## src/rtl/usart_pkg.sv

```systemverilog
// Shared types and constants for the USART rx/tx cores and the echo top level.
package usart_pkg;
    localparam int DIV_WIDTH = 12;
    localparam int DATA_BITS = 8;
    localparam int BITCNT_W  = $clog2(DATA_BITS);

    typedef enum logic [1:0] {
        ST_IDLE,
        ST_START,
        ST_DATA,
        ST_STOP
    } usart_state_t;

    // Dividers below 2 would leave no room for a half-bit wait, so clamp them.
    function automatic logic [DIV_WIDTH-1:0] eff_div(input logic [DIV_WIDTH-1:0] div);
        return (div < DIV_WIDTH'(2)) ? DIV_WIDTH'(2) : div;
    endfunction
endpackage

```

## src/rtl/usart_rx.sv

```systemverilog
// 8N1 receiver: 2-flop input synchronizer, centre sampling, 1-cycle valid per good byte.
module usart_rx
    import usart_pkg::*;
(
    input  logic                 i_clk,
    input  logic                 i_srst,
    input  logic [DIV_WIDTH-1:0] i_div,
    input  logic                 i_rx,
    output logic [DATA_BITS-1:0] o_data,
    output logic                 o_valid
);
    logic                 r_sync1;
    logic                 r_sync2;
    usart_state_t         r_state;
    logic [DIV_WIDTH-1:0] r_cnt;
    logic [DIV_WIDTH-1:0] r_div;
    logic [BITCNT_W-1:0]  r_bit;
    logic [DATA_BITS-1:0] r_shift;
    logic                 r_ferr;
    logic                 w_expire;

    assign w_expire = (r_cnt == DIV_WIDTH'(1));

    always_ff @(posedge i_clk) begin
        if (i_srst) begin
            r_sync1 <= 1'b1;
            r_sync2 <= 1'b1;
            r_state <= ST_IDLE;
            r_cnt   <= '0;
            r_div   <= '0;
            r_bit   <= '0;
            r_shift <= '0;
            r_ferr  <= 1'b0;
            o_data  <= '0;
            o_valid <= 1'b0;
        end else begin
            r_sync1 <= i_rx;
            r_sync2 <= r_sync1;
            o_valid <= 1'b0;
            case (r_state)
                ST_IDLE: begin
                    if (!r_sync2) begin
                        r_div   <= eff_div(i_div);
                        r_cnt   <= eff_div(i_div) >> 1;
                        r_state <= ST_START;
                    end
                end
                ST_START: begin
                    if (w_expire) begin
                        if (r_sync2) begin
                            r_state <= ST_IDLE;
                        end else begin
                            r_state <= ST_DATA;
                            r_cnt   <= r_div;
                            r_bit   <= '0;
                        end
                    end else begin
                        r_cnt <= r_cnt - DIV_WIDTH'(1);
                    end
                end
                ST_DATA: begin
                    if (w_expire) begin
                        r_shift <= {r_sync2, r_shift[DATA_BITS-1:1]};
                        r_cnt   <= r_div;
                        r_bit   <= r_bit + BITCNT_W'(1);
                        if (r_bit == BITCNT_W'(DATA_BITS - 1))
                            r_state <= ST_STOP;
                    end else begin
                        r_cnt <= r_cnt - DIV_WIDTH'(1);
                    end
                end
                ST_STOP: begin
                    // After a framing error, park here until the line returns high.
                    if (r_ferr) begin
                        if (r_sync2) begin
                            r_ferr  <= 1'b0;
                            r_state <= ST_IDLE;
                        end
                    end else if (w_expire) begin
                        if (r_sync2) begin
                            o_valid <= 1'b1;
                            o_data  <= r_shift;
                            r_state <= ST_IDLE;
                        end else begin
                            r_ferr <= 1'b1;
                        end
                    end else begin
                        r_cnt <= r_cnt - DIV_WIDTH'(1);
                    end
                end
                default: r_state <= ST_IDLE;
            endcase
        end
    end
endmodule

```

## src/rtl/usart_tx.sv

```systemverilog
// 8N1 transmitter; o_busy low means a valid byte is accepted on this clock edge.
module usart_tx
    import usart_pkg::*;
(
    input  logic                 i_clk,
    input  logic                 i_srst,
    input  logic [DIV_WIDTH-1:0] i_div,
    input  logic [DATA_BITS-1:0] i_data,
    input  logic                 i_valid,
    output logic                 o_busy,
    output logic                 o_tx
);
    usart_state_t         r_state;
    logic [DIV_WIDTH-1:0] r_cnt;
    logic [DIV_WIDTH-1:0] r_div;
    logic [BITCNT_W-1:0]  r_bit;
    logic [DATA_BITS-1:0] r_shift;
    logic                 r_tx;
    logic                 w_expire;

    assign w_expire = (r_cnt == DIV_WIDTH'(1));
    // Accepting at the last stop-bit cycle gives back-to-back frames.
    assign o_busy   = !((r_state == ST_IDLE) || ((r_state == ST_STOP) && w_expire));
    assign o_tx     = r_tx;

    always_ff @(posedge i_clk) begin
        if (i_srst) begin
            r_state <= ST_IDLE;
            r_cnt   <= '0;
            r_div   <= '0;
            r_bit   <= '0;
            r_shift <= '0;
            r_tx    <= 1'b1;
        end else begin
            case (r_state)
                ST_IDLE: begin
                    if (i_valid) begin
                        r_div   <= eff_div(i_div);
                        r_cnt   <= eff_div(i_div);
                        r_shift <= i_data;
                        r_tx    <= 1'b0;
                        r_state <= ST_START;
                    end
                end
                ST_START: begin
                    if (w_expire) begin
                        r_cnt   <= r_div;
                        r_tx    <= r_shift[0];
                        r_shift <= r_shift >> 1;
                        r_bit   <= '0;
                        r_state <= ST_DATA;
                    end else begin
                        r_cnt <= r_cnt - DIV_WIDTH'(1);
                    end
                end
                ST_DATA: begin
                    if (w_expire) begin
                        r_cnt <= r_div;
                        if (r_bit == BITCNT_W'(DATA_BITS - 1)) begin
                            r_tx    <= 1'b1;
                            r_state <= ST_STOP;
                        end else begin
                            r_tx    <= r_shift[0];
                            r_shift <= r_shift >> 1;
                            r_bit   <= r_bit + BITCNT_W'(1);
                        end
                    end else begin
                        r_cnt <= r_cnt - DIV_WIDTH'(1);
                    end
                end
                ST_STOP: begin
                    if (w_expire) begin
                        if (i_valid) begin
                            r_div   <= eff_div(i_div);
                            r_cnt   <= eff_div(i_div);
                            r_shift <= i_data;
                            r_tx    <= 1'b0;
                            r_state <= ST_START;
                        end else begin
                            r_state <= ST_IDLE;
                        end
                    end else begin
                        r_cnt <= r_cnt - DIV_WIDTH'(1);
                    end
                end
                default: r_state <= ST_IDLE;
            endcase
        end
    end
endmodule

```

## src/rtl/usart_echo.sv

```systemverilog
// Serial loopback: received bytes are queued in a small FIFO and retransmitted.
module usart_echo
    import usart_pkg::*;
#(
    parameter int BUF_DEPTH = 2
) (
    input  logic                 comm_clock,
    input  logic                 reset,
    input  logic [DIV_WIDTH-1:0] clock_divider,
    input  logic                 rx_pin,
    output logic                 tx_pin
);
    localparam int PTR_W = (BUF_DEPTH > 1) ? $clog2(BUF_DEPTH) : 1;
    localparam int CNT_W = $clog2(BUF_DEPTH + 1);

    logic [DATA_BITS-1:0] r_mem [BUF_DEPTH];
    logic [PTR_W-1:0]     r_rd_ptr;
    logic [PTR_W-1:0]     r_wr_ptr;
    logic [CNT_W-1:0]     r_count;

    logic [DATA_BITS-1:0] w_rx_data;
    logic                 w_rx_valid;
    logic                 w_tx_busy;
    logic                 w_tx_valid;
    logic [DATA_BITS-1:0] w_tx_data;
    logic                 w_fifo_empty;
    logic                 w_take;
    logic                 w_pop;
    logic                 w_push;

    function automatic logic [PTR_W-1:0] ptr_inc(input logic [PTR_W-1:0] p);
        return (p == PTR_W'(BUF_DEPTH - 1)) ? '0 : p + PTR_W'(1);
    endfunction

    usart_rx u_rx (
        .i_clk   (comm_clock),
        .i_srst  (reset),
        .i_div   (clock_divider),
        .i_rx    (rx_pin),
        .o_data  (w_rx_data),
        .o_valid (w_rx_valid)
    );

    // An empty FIFO is bypassed so a fresh byte reaches the transmitter one cycle sooner.
    assign w_fifo_empty = (r_count == '0);
    assign w_tx_valid   = !w_fifo_empty || w_rx_valid;
    assign w_tx_data    = w_fifo_empty ? w_rx_data : r_mem[r_rd_ptr];
    assign w_take       = w_tx_valid && !w_tx_busy;
    assign w_pop        = w_take && !w_fifo_empty;
    assign w_push       = w_rx_valid && !(w_take && w_fifo_empty)
                          && ((r_count != CNT_W'(BUF_DEPTH)) || w_pop);

    usart_tx u_tx (
        .i_clk   (comm_clock),
        .i_srst  (reset),
        .i_div   (clock_divider),
        .i_data  (w_tx_data),
        .i_valid (w_take),
        .o_busy  (w_tx_busy),
        .o_tx    (tx_pin)
    );

    always_ff @(posedge comm_clock) begin
        if (reset) begin
            r_rd_ptr <= '0;
            r_wr_ptr <= '0;
            r_count  <= '0;
        end else begin
            if (w_push) begin
                r_mem[r_wr_ptr] <= w_rx_data;
                r_wr_ptr        <= ptr_inc(r_wr_ptr);
            end
            if (w_pop)
                r_rd_ptr <= ptr_inc(r_rd_ptr);
            if (w_push && !w_pop)
                r_count <= r_count + CNT_W'(1);
            else if (!w_push && w_pop)
                r_count <= r_count - CNT_W'(1);
        end
    end
endmodule

```

## config.mk

```make
export PLATFORM = ihp-sg13g2
export DESIGN_NAME = usart_echo
export DESIGN_NICKNAME = d
export VERILOG_FILES = /design/src/rtl/usart_pkg.sv /design/src/rtl/usart_rx.sv /design/src/rtl/usart_tx.sv /design/src/rtl/usart_echo.sv
export SDC_FILE = /design/constraint.sdc
export NUM_CORES = 1
export LEC_CHECK = 0
export ABC_AREA = 1
export ABC_CLOCK_PERIOD_IN_PS = 1130
export BUFFER_PORTS_ARGS = -buffer_cell sg13g2_buf_2
export CORE_MARGIN = 24
export CORE_UTILIZATION = 56
export DETAILED_ROUTE_END_ITERATION = 16
export HOLD_SLACK_MARGIN = 0.08
export PLACE_DENSITY = 0.86
export SLEW_MARGIN = 15
export SYNTH_ARGS = -nofsm -noshare
export SYNTH_HDL_FRONTEND = slang
export SYNTH_SLANG_ARGS = --single-unit
```

## constraint.sdc

```tcl
create_clock -name comm_clock -period 1.13 [get_ports comm_clock]
set_input_delay 0.0565 -clock comm_clock [delete_from_list [all_inputs] [get_ports comm_clock]]
set_output_delay 0.0565 -clock comm_clock [all_outputs]
set_load 0.05 [all_outputs]
```

# After elaboration in Yosys (flattened, before gate mapping)
# Memories as Yosys holds them, arrays and structs flattened. A register that Yosys moved wholly into a read port is not among the register bits.
# Index checks and enable logic that the tools add are counted.
[classes] addsub=8 n_lt_le_gt_ge=1 eq_ne=26 muxes=65 n_bitwise=4 reduce_logical=35
[ops] operator="12-bit 2-to-1 mux" n=12
[ops] operator="8-bit 2-to-1 mux" n=6
[ops] operator="12-bit one-hot mux with 4 select lines" n=1
[ops] operator="12-bit one-hot mux with 3 select lines" n=1
[ops] operator="8-bit one-hot mux with 4 select lines" n=1
[ops] operator="2-bit 2-to-1 mux" n=15
[ops] operator="12-bit by 1-bit == test with 1-bit output (second input constant)" n=2
[ops] operator="12-bit one-hot mux with 2 select lines" n=1
[ops] operator="12-bit by 1-bit subtractor with 12-bit output (second input constant)" n=2
[ops] operator="4-bit AND reduction" n=5
[ops] operator="3-bit 2-to-1 mux" n=6
[ops] operator="1-bit 2-to-1 mux" n=17
[ops] operator="2-bit one-hot mux with 4 select lines" n=2
[ops] operator="2-bit by 1-bit != test with 1-bit output (second input constant)" n=7
[ops] operator="2-bit != test (second input constant)" n=7
[ops] operator="12-bit by 2-bit < comparator with 1-bit output (second input constant)" n=1
[ops] operator="3-bit one-hot mux with 2 select lines" n=2
[ops] operator="5-bit AND reduction" n=2
[ops] operator="2-bit == test (second input constant)" n=4
[ops] operator="1-bit logical AND" n=8
[ops] operator="2-bit nonzero test" n=4
[ops] operator="3-bit by 1-bit adder with 3-bit output (second input constant)" n=2
[ops] operator="3-bit == test (second input constant)" n=2
[ops] operator="2-bit logical NOT" n=3
[ops] operator="other kinds (14)" n=26
[word_totals] register_bits=91 mem_bits_rw=16 in_bits=15 output_inout_bits=1 word_cells=159 mem_count=1
[mem_list] name="r_mem" words=2 width=8 rd=1 rd_ports_with_merged_regs=1 write_ports=1 line_no="usart_echo.sv:16" rtl="logic [DATA_BITS-1:0] r_mem [BUF_DEPTH];"

# Longest topological paths before layout
# Gate-level depths: netlist of the first run.
[depth] word_depth=12 ltp_mapped=12 depth_no_buf=11

# Hierarchy
# Synthesis of the first run repeated with hierarchy kept, for this count alone.
[hier_totals] hier_cells=831 hier_area_um2=11248.7
[modules_own_cells] mod="usart_rx" instances=1 cells_per_inst=358 area_per_inst_um2=4944.2 seq_area_each_um2=2400.5
[modules_own_cells] mod="usart_tx" instances=1 cells_per_inst=336 area_per_inst_um2=4330.7 seq_area_each_um2=1861.6
[modules_own_cells] mod="usart_echo" instances=1 cells_per_inst=137 area_per_inst_um2=1973.8 seq_area_each_um2=1028.8

# Least setup slack after synthesis of the first run
# No wires, ideal clock.
[synth_path] path_type="register -> register" from="register u_tx.r_cnt[0]" to="register r_wr_ptr" setup_ps=128 arrival_time_ps=1058 t_required_ps=1002 slack_ps=-56 path_stages_with_launch=11 path_buffers=2 period_less_slack_ps=1186 path_cell_list="dfrbpq_1 -> nand2_1 -> nor3_2 -> nand2_2 -> nand2_2 -> nand2_2 -> nand3_1 -> nand2_2 -> buf_8 -> buf_8 -> o21ai_1"
[synth_via] elab_chain_len=8 elab_cells_between_ends=10 classes_between="1 x eq/ne; 9 x reduce/logical"
[synth_rtl] element="start: declaration" line_no="usart_tx.sv:14" rtl="logic [DIV_WIDTH-1:0] r_cnt;"
[synth_rtl] element="start signal: assignment" line_no="usart_tx.sv:39" rtl="r_cnt <= eff_div(i_div);"
[synth_rtl] element="start signal: assignment" line_no="usart_tx.sv:47" rtl="r_cnt <= r_div;"
[synth_rtl] element="start signal: assignment" line_no="usart_tx.sv:53" rtl="r_cnt <= r_cnt - DIV_WIDTH'(1);"
[synth_rtl] element="12-bit by 1-bit == test with 1-bit output (*)" line_no="usart_tx.sv:21" rtl="assign w_expire = (r_cnt == DIV_WIDTH'(1));"
[synth_rtl] element="1-bit logical AND (*)" line_no="usart_tx.sv:23" rtl="assign o_busy = !((r_state == ST_IDLE) || ((r_state == ST_STOP) && w_expire));"
[synth_rtl] element="1-bit logical OR (*)" line_no="usart_tx.sv:23"
[synth_rtl] element="1-bit logical AND (*)" line_no="usart_echo.sv:48" rtl="assign w_take = w_tx_valid && !w_tx_busy;"
[synth_rtl] element="1-bit logical AND" line_no="usart_echo.sv:50" rtl="assign w_push = w_rx_valid && !(w_take && w_fifo_empty)"
[synth_rtl] element="1-bit logical NOT" line_no="usart_echo.sv:50"
[synth_rtl] element="1-bit logical AND" line_no="usart_echo.sv:50"
[synth_rtl] element="1-bit logical AND (*)" line_no="usart_echo.sv:51" rtl="&& ((r_count != CNT_W'(BUF_DEPTH)) || w_pop);"
[synth_rtl] element="end signal: assignment" line_no="usart_echo.sv:71" rtl="r_wr_ptr <= ptr_inc(r_wr_ptr);"
[synth_rtl] element="end: declaration" line_no="usart_echo.sv:18" rtl="logic [PTR_W-1:0] r_wr_ptr;"
# Mark *: on every way between the ends. The rest lies on a longest branch, timed or not.
# A chain may end at the register's enable or synchronous reset.

# Worst setup path after layout of the first run
[layout_path] from="register u_tx.r_cnt[6]" to="memory r_mem[0][0]"
[layout_via] elab_chain_len=11 elab_cells_between_ends=13 classes_between="1 x eq/ne; 3 x mux; 9 x reduce/logical"
[layout_rtl] element="12-bit by 1-bit == test with 1-bit output (*)" line_no="usart_tx.sv:21"
[layout_rtl] element="1-bit logical AND (*)" line_no="usart_tx.sv:23"
[layout_rtl] element="1-bit logical OR (*)" line_no="usart_tx.sv:23"
[layout_rtl] element="1-bit logical AND (*)" line_no="usart_echo.sv:48"
[layout_rtl] element="1-bit logical AND" line_no="usart_echo.sv:50"
[layout_rtl] element="1-bit logical NOT" line_no="usart_echo.sv:50"
[layout_rtl] element="1-bit logical AND" line_no="usart_echo.sv:50"
[layout_rtl] element="1-bit logical AND (*)" line_no="usart_echo.sv:51"
[layout_rtl] element="1-bit 2-to-1 mux (*)" line_no="usart_echo.sv:69" rtl="if (w_push) begin"
[layout_rtl] element="1-bit 2-to-1 mux (*)" line_no="usart_echo.sv:64" rtl="if (reset) begin"
[layout_rtl] element="1-bit 2-to-1 mux (not written as such) (*)" line_no="usart_echo.sv:70" rtl="r_mem[r_wr_ptr] <= w_rx_data;"
[layout_rtl] element="end: declaration" line_no="usart_echo.sv:16"
# Marks and branches as above.

==> results of run 1 <==
==> power by group through the flow <==
stage	clock [mW]	combinational, mW	sequential [mW]
global route	3.64	4.71	5.88
global placement	0	3.06	5.82
detailed placement	0	3.13	5.83
CTS	3.42	3.56	5.81
finish	3.51	4.39	5.86
floorplan	0	2.02	5.83
==> per-stage QoR <==
stage | setup TNS, ns | hold slack [ns]
after floorplan | -0.702 | 0.153
after global placement | -1.11 | 0.216
after detailed placement | -3.13 | 0.221
after CTS | -1.37 | 0.253
after global routing | -21.97 | 0.274
final | -14.12 | 0.267
==> sequential cells by signal, indices dropped and copies added, names as in the netlist, 8 cells and up, named ones only <==
register and count:
u_rx.o_data 8, u_rx.r_cnt 12, u_tx.r_div 12, u_rx.r_div 12, u_tx.r_shift 8, r_mem 16
u_tx.r_cnt 12, u_rx.r_shift 8
==> logic make-up after synthesis <==
group	count (synthesis)
AO/OA/AOI/OAI	187
AND/OR/NAND/NOR	355
other	1
flip-flops	108
XOR/XNOR	8
buffers and inverters	109
==> how the worst max path moves through the flow <==
stage,from,endpoint,slack [ns],cells past startpoint
final,u_tx.r_cnt[6],r_mem[0][0],-0.27,12
after global routing,u_tx.r_cnt[5],r_mem[1][7],-0.36,12
after CTS,u_tx.r_cnt[7],r_mem[1][7],-0.06,11
after detailed placement,u_rx.r_cnt[2],u_rx.r_cnt[6],-0.11,10
after global placement,u_rx.r_cnt[0],u_rx.r_cnt[2],-0.06,9
after floorplan,u_tx.r_cnt[2],r_mem[0][0],-0.04,12
==> timing repair <==
item | CTS | global route
hold buffers | 14 | 0
hold endpoints to repair | 28 | 0
setup buffers | 30 | 39
gates resized for setup | 74 | 111
pin swaps | 23 | 44
setup endpoints to repair | 83 | 96
==> placed cells by master, fill, tap and decap left out, types with 5 or more instances in the layout <==
cell type and count:
buf_1 160, tiehi 108, dfrbpq_1 95, nand2_2 84, a21oi_1 76, o21ai_1 71
nand2_1 67, inv_1 62, nor2_1 60, buf_2 43, nand3_1 41, nor2_2 31
a21oi_2 24, nand2b_1 22, buf_16 21, buf_8 18, dlygate4sd3_1 14, nor2b_1 13
dfrbpq_2 13, inv_2 11, nor3_2 11, nand4_1 9, a22oi_1 8, xnor2_1 7
a221oi_1 6, nor2b_2 5
==> worst reg2reg max path, delay by kind of cell, from the launching register on <==
| kind | cells | stage delay, ns |
|---|---|---|
| buffers and inverters | 1 | 0.11 |
| DFF | 1 | 0.19 |
| and+or+nand+nor | 11 | 0.98 |
==> layout make-up <==
| type | instances | share of cell area |
|---|---|---|
| tie | 108 | 0.0518 |
| inverter | 73 | 0.0310 |
| clock inverter | 4 | 0.00144 |
| sequential | 108 | 0.351 |
| timing repair buffer | 232 | 0.158 |
| clock buffer | 28 | 0.0548 |
| multi-input combinational | 550 | 0.352 |
==> routing by layer <==
metal   routed length [microns]  share of wire  vias to the layer above
Metal1                        -              -                     3164
Metal2                    15300           0.50                     3270
Metal3                    10900           0.35                      692
Metal4                     4520           0.15                       13
Metal5                       64         0.0021                        -
==> impl_metrics.py, run 1 <==
metrics = {
    "outcome": {
        "status": "complete, but fails checks",
        "failed_checks": "fanout limit, setup timing",
    },
    "place": {
        "dp_cells": 1000,
        "io_buffers": 15,
        "post-place-ws_ns": -0.106,
        "gp_congestion": 0.461,
        "dpl_cell_area_sq_um": 12700,
        "dp_hpwl_mm": 15.5,
    },
    "route": {
        "vias": 7139,
        "first_iter_violations": 943,
        "drc": 0,
        "via_per_inst": 6.47,
        "ant_nets": 0,
        "wirelength_mm": 30.8,
        "wl_per_cell_microns": 27.9,
        "drtPass1Iterations": 5,
    },
    "worst_setup_path": {
        "max_stage_delay_ns": 0.19,
        "worstPathArrival_ns": 1.58,
        "cp-start-kind": "flop",
        "crit-reg2reg-launch": "u_tx.r_cnt[6]",
        "required_ns": 1.31,
        "critical_path_class": "flop to flop",
        "r2r-end": "r_mem[0][0]",
        "critPathSlowestCell": "dfrbpq_1",
        "cp-end-kind": "flop",
        "cpMostUsedCell": "nand2_2",
        "crit_buf_inv": 1,
        "cp_cell_sequence": "nor2_2, nand2_2, nor2_2, nand2_2, nand2_2, nand2_2, nand3_1, nand2_2, nand2_2, buf_8, nand2_2, nand2_1",
        "path_max_fanout": 8,
        "critical-path-top-delay-family": "simple AND/OR/NAND/NOR gates",
        "rr_worst_depth": 12,
        "rrSetupSlack_ns": -0.27,
    },
    "die": {
        "core_area_sq_um": 18900,
        "die-area_sq_um": 35000,
        "rows": 36,
        "die_w_microns": 187,
        "io-pin-count": 16,
        "die-height_microns": 187,
        "taps": 0,
        "start_util": 0.575,
    },
    "hold_path": {
        "hold-path-endpoint": "u_rx.r_sync2",
        "whs_path_depth": 1,
        "hp-class": "flop to flop",
        "holdCritStartpoint": "u_rx.r_sync1",
    },
    "global_route": {
        "grt_pass1_wl_mm": 40.7,
        "track_usage": 0.101,
        "grt_antenna_before_repair": 0,
        "metal4_usage": 0.00703,
        "grt_use_metal3": 0.132,
        "first_global_vias": 6180,
        "grt-ovfl-total": 0,
        "top_usage_layer": "Metal2",
        "grt_max_degree": 17,
        "metal2_usage": 0.285,
    },
    "synth": {
        "synthXorXnorAreaFrac": 0.0107,
        "ys_top_cells_by_count": "137 x nand2_1, 108 x dfrbpq_1, 99 x a21oi_1",
        "yosysWarnings": 1,
        "synth-seq-cells": 108,
        "avgSynthCellArea_sq_um": 14.1,
        "synth_area_leaders": "dfrbpq_1 49%, nand2_1 9.2%, a21oi_1 8.3%, o21ai_1 5.9%, nor2_1 5.4%",
        "yosysTopAreaCell": "dfrbpq_1",
        "synth_cells": 768,
        "synth_top_cell_area_share": 0.488,
        "yosysSeqAreaShare": 0.488,
        "synth-simple-area-share": 0.268,
        "ys.flop_type": "dfrbpq_1",
        "synth_comb_area_leader": "simple AND/OR/NAND/NOR gates",
        "synthMuxAreaShare": 0,
        "syn_area_sq_um": 10900,
        "post-synth-top-count-cell": "nand2_1",
        "synthDistinctLibCells": 29,
        "synth-compound-area-share": 0.162,
    },
    "pwr": {
        "intPower_mw": 9.69,
        "combPwrFrac": 0.319,
        "seqPwrFrac": 0.426,
        "swShare": 0.296,
        "p_clk_frac": 0.255,
        "p_switching_mw": 4.07,
        "p_leak_nw": 376,
        "irDropWorstVdd_mv": 17.6,
        "power.density_nw_per_um2": 909,
        "total_power_mw": 13.8,
    },
    "clocking": {
        "clock_latency_ns": 0.31,
        "htree_levels": 4,
        "cts_buffers": 17,
        "clock_sinks": 108,
        "cts_buffer_depth": 2,
        "cts_tree": "built",
        "cts_root_buffer": "buf_8",
        "clkTransAtPathRegs_ns": 0.03,
    },
    "sta": {
        "worst_slew_margin_rel": 0.890,
        "worst_pin_slew_ns": 0.276,
        "clock.fmax_ghz": 0.717,
        "drv_slew": 0,
        "final.min_clock_period_ns": 1.40,
        "rsz0062_at_grt": "yes",
        "finalCritPeriodShare": 1.24,
        "clock_skew_ns": 0.0201,
        "hold_viol_final": 0,
        "setup_violations": 88,
        "setup_ws_ns": -0.266,
        "drv_fanout": 1,
    },
    "final_layout": {
        "final_core_util": 0.802,
        "multi_input_area_sq_um": 5330,
        "design_area_sq_um": 15100,
        "final_cells": 1103,
        "drive_gt1_frac": 0.246,
        "n_antenna_cell": 0,
        "nets": 1105,
        "fillers": 627,
        "synthToLayoutAreaGrowth_pct": 39.5,
        "regArea_sq_um": 5310,
    },
    "flow_run": {
        "drv_cap": 0,
    },
}
(Power assumes the default switching activity.)
==> run 2: changes to the inputs <==
==> constraint.sdc (replaced) <==
create_clock -name comm_clock -period 1.13 [get_ports comm_clock]
set_input_delay 0.226 -clock comm_clock [delete_from_list [all_inputs] [get_ports comm_clock]]
set_output_delay 0.226 -clock comm_clock [all_outputs]
set_load 0.05 [all_outputs]
==> run 2 against run 1 <==
  * The flow still finishes with violations (fanout limit, setup timing)
  * Global-route usage shrank 0.70 points
  * Power grew 1.1%
  * Combinational power grew 4%
  * Highest routed layer unchanged
  * Utilization grew 0.22 points
  * Via count shrank 4.0%
  * Setup slack gained 0.062 ns
  * Wire length shrank 6.9%
  * Die area is the same
  * Critical path type unchanged
==> impl_metrics.py, run 2 (synthesis results as in run 1) <==
metrics = {
    "die": {
        "die-height_microns": 187,
        "die-area_sq_um": 35000,
        "io-pin-count": 16,
        "start_util": 0.575,
        "die_w_microns": 187,
        "rows": 36,
        "core_area_sq_um": 18900,
        "taps": 0,
    },
    "final_layout": {
        "top_register": "r_mem",
        "synthToLayoutAreaGrowth_pct": 39.9,
        "drive_gt1_frac": 0.299,
        "final_cell_mix": "163 x buf_1, 108 x tiehi, 97 x nand2_2",
        "layout_commonest_cell": "buf_1",
        "largest_reg_flops": 16,
        "fillers": 608,
        "nets": 1104,
        "n_antenna_cell": 0,
    },
    "worst_setup_path": {
        "cp-start-kind": "flop",
        "cp-end-kind": "flop",
        "worstPathArrival_ns": 1.50,
        "critPathSlowestCell": "dfrbpq_1",
        "path_max_fanout": 4,
        "cpMostUsedCell": "nand2_1",
        "cp_cell_sequence": "inv_2, nand3_1, buf_1, nor2b_2, nand2_2, buf_2, nor2_2, nand2_1, o21ai_1, nand2_1, a21oi_2",
        "critical_path_class": "flop to flop",
        "r2r-end": "u_rx.r_cnt[4]",
        "max_stage_delay_ns": 0.19,
        "rrSetupSlack_ns": -0.20,
        "required_ns": 1.29,
        "crit-reg2reg-launch": "u_rx.r_cnt[7]",
        "rr_worst_depth": 11,
    },
    "sta": {
        "setup_ws_ns": -0.204,
        "setup_violations": 87,
        "clock_skew_ns": 0.0134,
        "hold_viol_final": 0,
        "hold_ws_ns": 0.112,
        "tns_ns": -10.50,
        "rsz0062_at_grt": "yes",
        "drv_slew": 0,
        "final.min_clock_period_ns": 1.33,
        "drv_fanout": 1,
        "worst_pin_slew_ns": 0.242,
        "worst_slew_margin_rel": 0.904,
        "clock.fmax_ghz": 0.750,
        "finalCritPeriodShare": 1.18,
    },
    "route": {
        "drtPass1Iterations": 5,
        "ant_nets": 0,
        "wl_per_cell_microns": 26.0,
        "wirelength_mm": 28.7,
        "drc": 0,
        "first_iter_violations": 692,
        "wl_metal4_mm": 3.69,
        "vias": 6851,
        "drt-metal2-wl_mm": 14.7,
        "metal3RoutedLength_mm": 10.3,
        "via_per_inst": 6.22,
    },
    "clocking": {
        "clock_latency_ns": 0.30,
        "htree_levels": 4,
        "clkTransAtPathRegs_ns": 0.03,
        "cts_buffer_depth": 2,
        "cts_root_buffer": "buf_8",
        "cts_buffers": 17,
        "clock_sinks": 108,
        "cts_tree": "built",
    },
    "global_route": {
        "grt_antenna_before_repair": 0,
        "grt_pass1_wl_mm": 38.3,
        "grt_max_degree": 17,
        "track_usage": 0.0942,
        "grt-ovfl-total": 0,
        "first_global_vias": 6030,
    },
    "hold_path": {
        "holdCritStartpoint": "reset",
        "whs_path_depth": 2,
        "hold-path-endpoint": "u_tx.r_shift[0]",
        "hp-class": "input port to flop",
    },
    "place": {
        "gp_congestion": 0.457,
        "io_buffers": 15,
        "dp_hpwl_mm": 15.6,
    },
    "outcome": {
        "failed_checks": "fanout limit, setup timing",
        "status": "complete, but fails checks",
    },
    "flow_run": {
        "drv_cap": 0,
    },
    "pwr": {
        "power.density_nw_per_um2": 916,
        "p_leak_nw": 375,
        "irDropWorstVdd_mv": 17.7,
    },
}
-- run 2: critical path, delay by kind of cell, from the launching register on --
| family | cells | cell delay (ns) |
|---|---|---|
| AO/OA/AOI/OAI | 2 | 0.15 |
| buffers and inverters | 3 | 0.27 |
| flip-flops | 1 | 0.19 |
| AND/OR/NAND/NOR | 6 | 0.61 |
-- run 2: cell type report --
class | instances | area [sq um] | area share
clock buffer | 28 | 829 | 0.0546
sequential | 108 | 5320 | 0.351
tie | 108 | 784 | 0.0516
multi-input combinational | 550 | 5500 | 0.362
clock inverter | 4 | 21.8 | 0.00143
timing repair buffer | 231 | 2270 | 0.150
inverter | 73 | 454 | 0.0299
-- run 2: how the worst max path moves through the flow --
stage	end	startpoint	cells past startpoint	slack, ns
finish	u_rx.r_cnt[4]	u_rx.r_cnt[7]	11	-0.20
global route	u_tx.r_cnt[7]	u_tx.r_cnt[1]	11	-0.28
CTS	r_mem[0][0]	u_tx.r_cnt[3]	11	-0.09
detailed placement	u_rx.r_bit[1]	u_rx.r_cnt[4]	7	-0.12
global placement	u_rx.r_cnt[0]	u_rx.r_cnt[9]	9	-0.08
floorplan	r_mem[0][0]	u_tx.r_cnt[2]	12	-0.04
-- run 2: routing by layer --
| metal | up-vias | track usage | part of all wire |
|---|---|---|---|
| Metal1 | 3169 | - | - |
| Metal2 | 3150 | 0.259 | 0.51 |
| Metal3 | 530 | 0.129 | 0.36 |
| Metal4 | 2 | 0.00508 | 0.13 |
| Metal5 | - | 0 | 0.00066 |
-- run 2: power breakdown --
part	switching [mW]	total, mW	internal (mW)
clock network	1.22	3.46	2.24
logic	2.65	4.58	1.93
registers	0.197	5.87	5.68
total	4.06	13.9	9.85
-- run 2: what timing repair did --
item                                    4_1_cts  5_1_grt
endpoints found under the setup margin       83      100
hold buffers                                  1        0
endpoints found under the hold margin         1        0
pin swaps                                    38       70
resized for setup                           117      130
setup buffers                                25       37
-- run 2: stage by stage --
stage	utilization	cells	power [mW]	cell area [sq um]	setup WS, ns
after floorplan	-	875	7.85	11700	-0.0387
after detailed placement	0.678	1013	9.00	12800	-0.116
after global routing	0.804	1102	14.4	15200	-0.275
after global placement	0.678	1013	8.92	12800	-0.0814
after CTS	0.763	1069	12.9	14400	-0.0932
final	0.804	1102	13.9	15200	-0.204
==> run 3: changes to the inputs <==
--- a/config.mk
+++ b/config.mk
@@ -5,7 +5,6 @@
 export SDC_FILE = /design/constraint.sdc
 export NUM_CORES = 1
 export LEC_CHECK = 0
-export ABC_AREA = 1
 export ABC_CLOCK_PERIOD_IN_PS = 1130
 export BUFFER_PORTS_ARGS = -buffer_cell sg13g2_buf_2
 export CORE_MARGIN = 24
==> run 3 against run 2 <==
  * The flow still finishes with violations (fanout limit, setup timing)
  * Sequential cell count stayed put
  * Non-clock buffer count shrank 15
  * Die area down 0.87%
  * Clock power shrank 38%
  * Largest power group unchanged
==> impl_metrics.py, run 3 <==
metrics = {
    "route": {
        "drtPass1Iterations": 4,
        "drc": 0,
        "ant_nets": 0,
        "via_per_inst": 6.18,
        "wirelength_mm": 24.5,
        "wl_per_cell_microns": 24.8,
        "vias": 6110,
        "first_iter_violations": 571,
    },
    "worst_setup_path": {
        "required_ns": 1.34,
        "worstPathArrival_ns": 1.67,
        "max_stage_delay_ns": 0.21,
        "critPathSlowestCell": "dfrbpq_1",
        "crit_buf_inv": 4,
        "path_max_fanout": 5,
        "cp_cell_sequence": "nand2b_1, buf_1, nor4_2, buf_1, buf_2, a21oi_2, nor2_2, buf_8, nand2_2, a21oi_2",
        "rrSetupSlack_ns": -0.33,
        "critical-path-top-delay-family": "simple AND/OR/NAND/NOR gates",
        "cp-end-kind": "flop",
        "cp-start-kind": "flop",
        "critical_path_class": "flop to flop",
    },
    "die": {
        "rows": 35,
        "core_area_sq_um": 18300,
        "start_util": 0.586,
        "die_w_microns": 186,
        "io-pin-count": 16,
        "taps": 0,
        "die-area_sq_um": 34700,
        "die-height_microns": 186,
    },
    "place": {
        "dp_cells": 923,
        "io_buffers": 15,
        "dp_hpwl_mm": 16.3,
        "gp_congestion": 0.501,
    },
    "global_route": {
        "track_usage": 0.0867,
        "first_global_vias": 5646,
        "grt_antenna_before_repair": 0,
        "metal4_usage": 0.00352,
        "top_usage_layer": "Metal2",
        "grt-ovfl-total": 0,
        "grt_max_degree": 17,
        "metal2_usage": 0.243,
        "grt_pass1_wl_mm": 35.3,
        "grt_use_metal3": 0.116,
    },
    "clocking": {
        "clkTransAtPathRegs_ns": 0.04,
        "cts_root_buffer": "buf_4",
        "htree_levels": 4,
        "cts_buffer_depth": 2,
        "clock_sinks": 108,
        "cts_buffers": 17,
        "cts_tree": "built",
        "clock_latency_ns": 0.34,
    },
    "synth": {
        "synth-seq-cells": 108,
        "syn_area_sq_um": 10700,
        "synthDistinctLibCells": 32,
        "synth_area_leaders": "dfrbpq_1 49%, a21oi_1 8.2%, nand2_1 7.4%, mux2_1 4.9%, o21ai_1 4.1%",
        "yosysTopAreaCell": "dfrbpq_1",
        "synth_cells": 686,
        "yosysWarnings": 1,
        "synth_top_cell_area_share": 0.493,
        "ys.flop_type": "dfrbpq_1",
        "ys_top_cells_by_count": "110 x nand2_1, 108 x dfrbpq_1, 97 x a21oi_1",
        "post-synth-top-count-cell": "nand2_1",
        "avgSynthCellArea_sq_um": 15.6,
        "yosysSeqAreaShare": 0.493,
    },
    "final_layout": {
        "final_cells": 988,
        "synthToLayoutAreaGrowth_pct": 32.1,
        "largest_reg_flops": 16,
        "fillers": 692,
        "layout_commonest_cell": "buf_1",
        "drive_gt1_frac": 0.234,
        "final_core_util": 0.775,
        "final_cell_mix": "146 x buf_1, 108 x tiehi, 100 x dfrbpq_1",
        "nets": 990,
        "multi_input_area_sq_um": 5510,
        "regArea_sq_um": 5310,
        "n_antenna_cell": 0,
        "top_register": "r_mem",
    },
    "sta": {
        "clock.fmax_ghz": 0.686,
        "setup_violations": 73,
        "worst_slew_margin_rel": 0.890,
        "tns_ns": -16.05,
        "finalCritPeriodShare": 1.29,
        "hold_ws_ns": 0.125,
        "worst_pin_slew_ns": 0.276,
        "drv_fanout": 1,
        "setup_ws_ns": -0.328,
        "rsz0062_at_grt": "yes",
        "clock_skew_ns": 0.00736,
        "final.min_clock_period_ns": 1.46,
        "hold_viol_final": 0,
        "drv_slew": 0,
    },
    "pwr": {
        "power.density_nw_per_um2": 566,
        "p_switching_mw": 1.38,
        "total_power_mw": 8.02,
        "combPwrFrac": 0.075,
        "irDropWorstVdd_mv": 8.62,
        "p_leak_nw": 364,
        "intPower_mw": 6.64,
        "swShare": 0.172,
        "p_clk_frac": 0.270,
        "seqPwrFrac": 0.655,
    },
    "outcome": {
        "status": "complete, but fails checks",
        "failed_checks": "fanout limit, setup timing",
    },
    "flow_run": {
        "drv_cap": 0,
    },
    "hold_path": {
        "hp-class": "input port to flop",
    },
}
run 3: cell count changes in the layout (fill, tap and decap cells not counted), sizes merged, moves of 9 or more:
cell,before,now
a221oi,6,18
nor2,91,57
buf,258,243
nor3,15,28
mux2,0,29
nand3,41,16
or2,0,9
inv,77,15
nand2,151,110
o21ai,71,48
run 3: final timing paths:
check                   start       endpoint  depth (start not counted)
min reg2reg      u_rx.r_sync1   u_rx.r_sync2                          1
max             u_tx.r_cnt[1]  u_tx.r_cnt[1]                         10
min          clock_divider[9]  u_tx.r_div[9]                          3
max reg2reg     u_tx.r_cnt[1]  u_tx.r_cnt[1]                         10
run 3: cell families (layout without fill, tap and decap cells):
family          after synthesis  in the layout  synth area share
other cells                   1            108          0.000677
flops                       108            108             0.493
buf+inv                      64            259            0.0453
compound gates              176            176             0.161
xor+xnor                     11             11            0.0149
mux                          29             29            0.0491
simple gates                297            297             0.236
run 3: what timing repair did:
action                                  in CTS  in global routing
hold buffers                                 1                  0
hold endpoints to repair                     1                  0
resized for setup                           78                 91
endpoints found under the setup margin      86                101
setup buffers                               20                 16
pin swaps                                   37                 64
run 3: tightest hold or removal path: stages:
cell     delay, ns
buf_2         0.10
nand2_2       0.05
a21oi_2       0.05
run 3: power by group through the flow:
stage | Clock [mW] | Sequential (mW) | Combinational, mW
4_1_cts | 2.17 | 5.25 | 0.523
6_report | 2.16 | 5.26 | 0.599
3_5_place_dp | 0 | 5.31 | 0.479
3_3_place_gp | 0 | 5.30 | 0.460
2_1_floorplan | 0 | 5.30 | 0.305
5_1_grt | 2.33 | 5.25 | 0.649
run 3: final cells by class:
cell class,count,area share
tie,108,0.0553
timing repair buffer,216,0.142
multi-input combinational,513,0.389
clock inverter,4,0.00154
sequential,108,0.375
clock buffer,28,0.0333
inverter,11,0.00461
run 3: stage by stage:
| step | area, sq um | worst slack, ns |
|---|---|---|
| after global placement | 12600 | -0.190 |
| after detailed placement | 12600 | -0.239 |
| after CTS | 13600 | -0.224 |
| after global routing | 14200 | -0.391 |
| after floorplan | 11600 | -0.207 |
| final | 14200 | -0.328 |
run 3: layer usage:
metal | share of wire | routed length (microns)
Metal5 | 0.000082 | 2
Metal2 | 0.53 | 12900
Metal3 | 0.36 | 8910
Metal4 | 0.11 | 2660
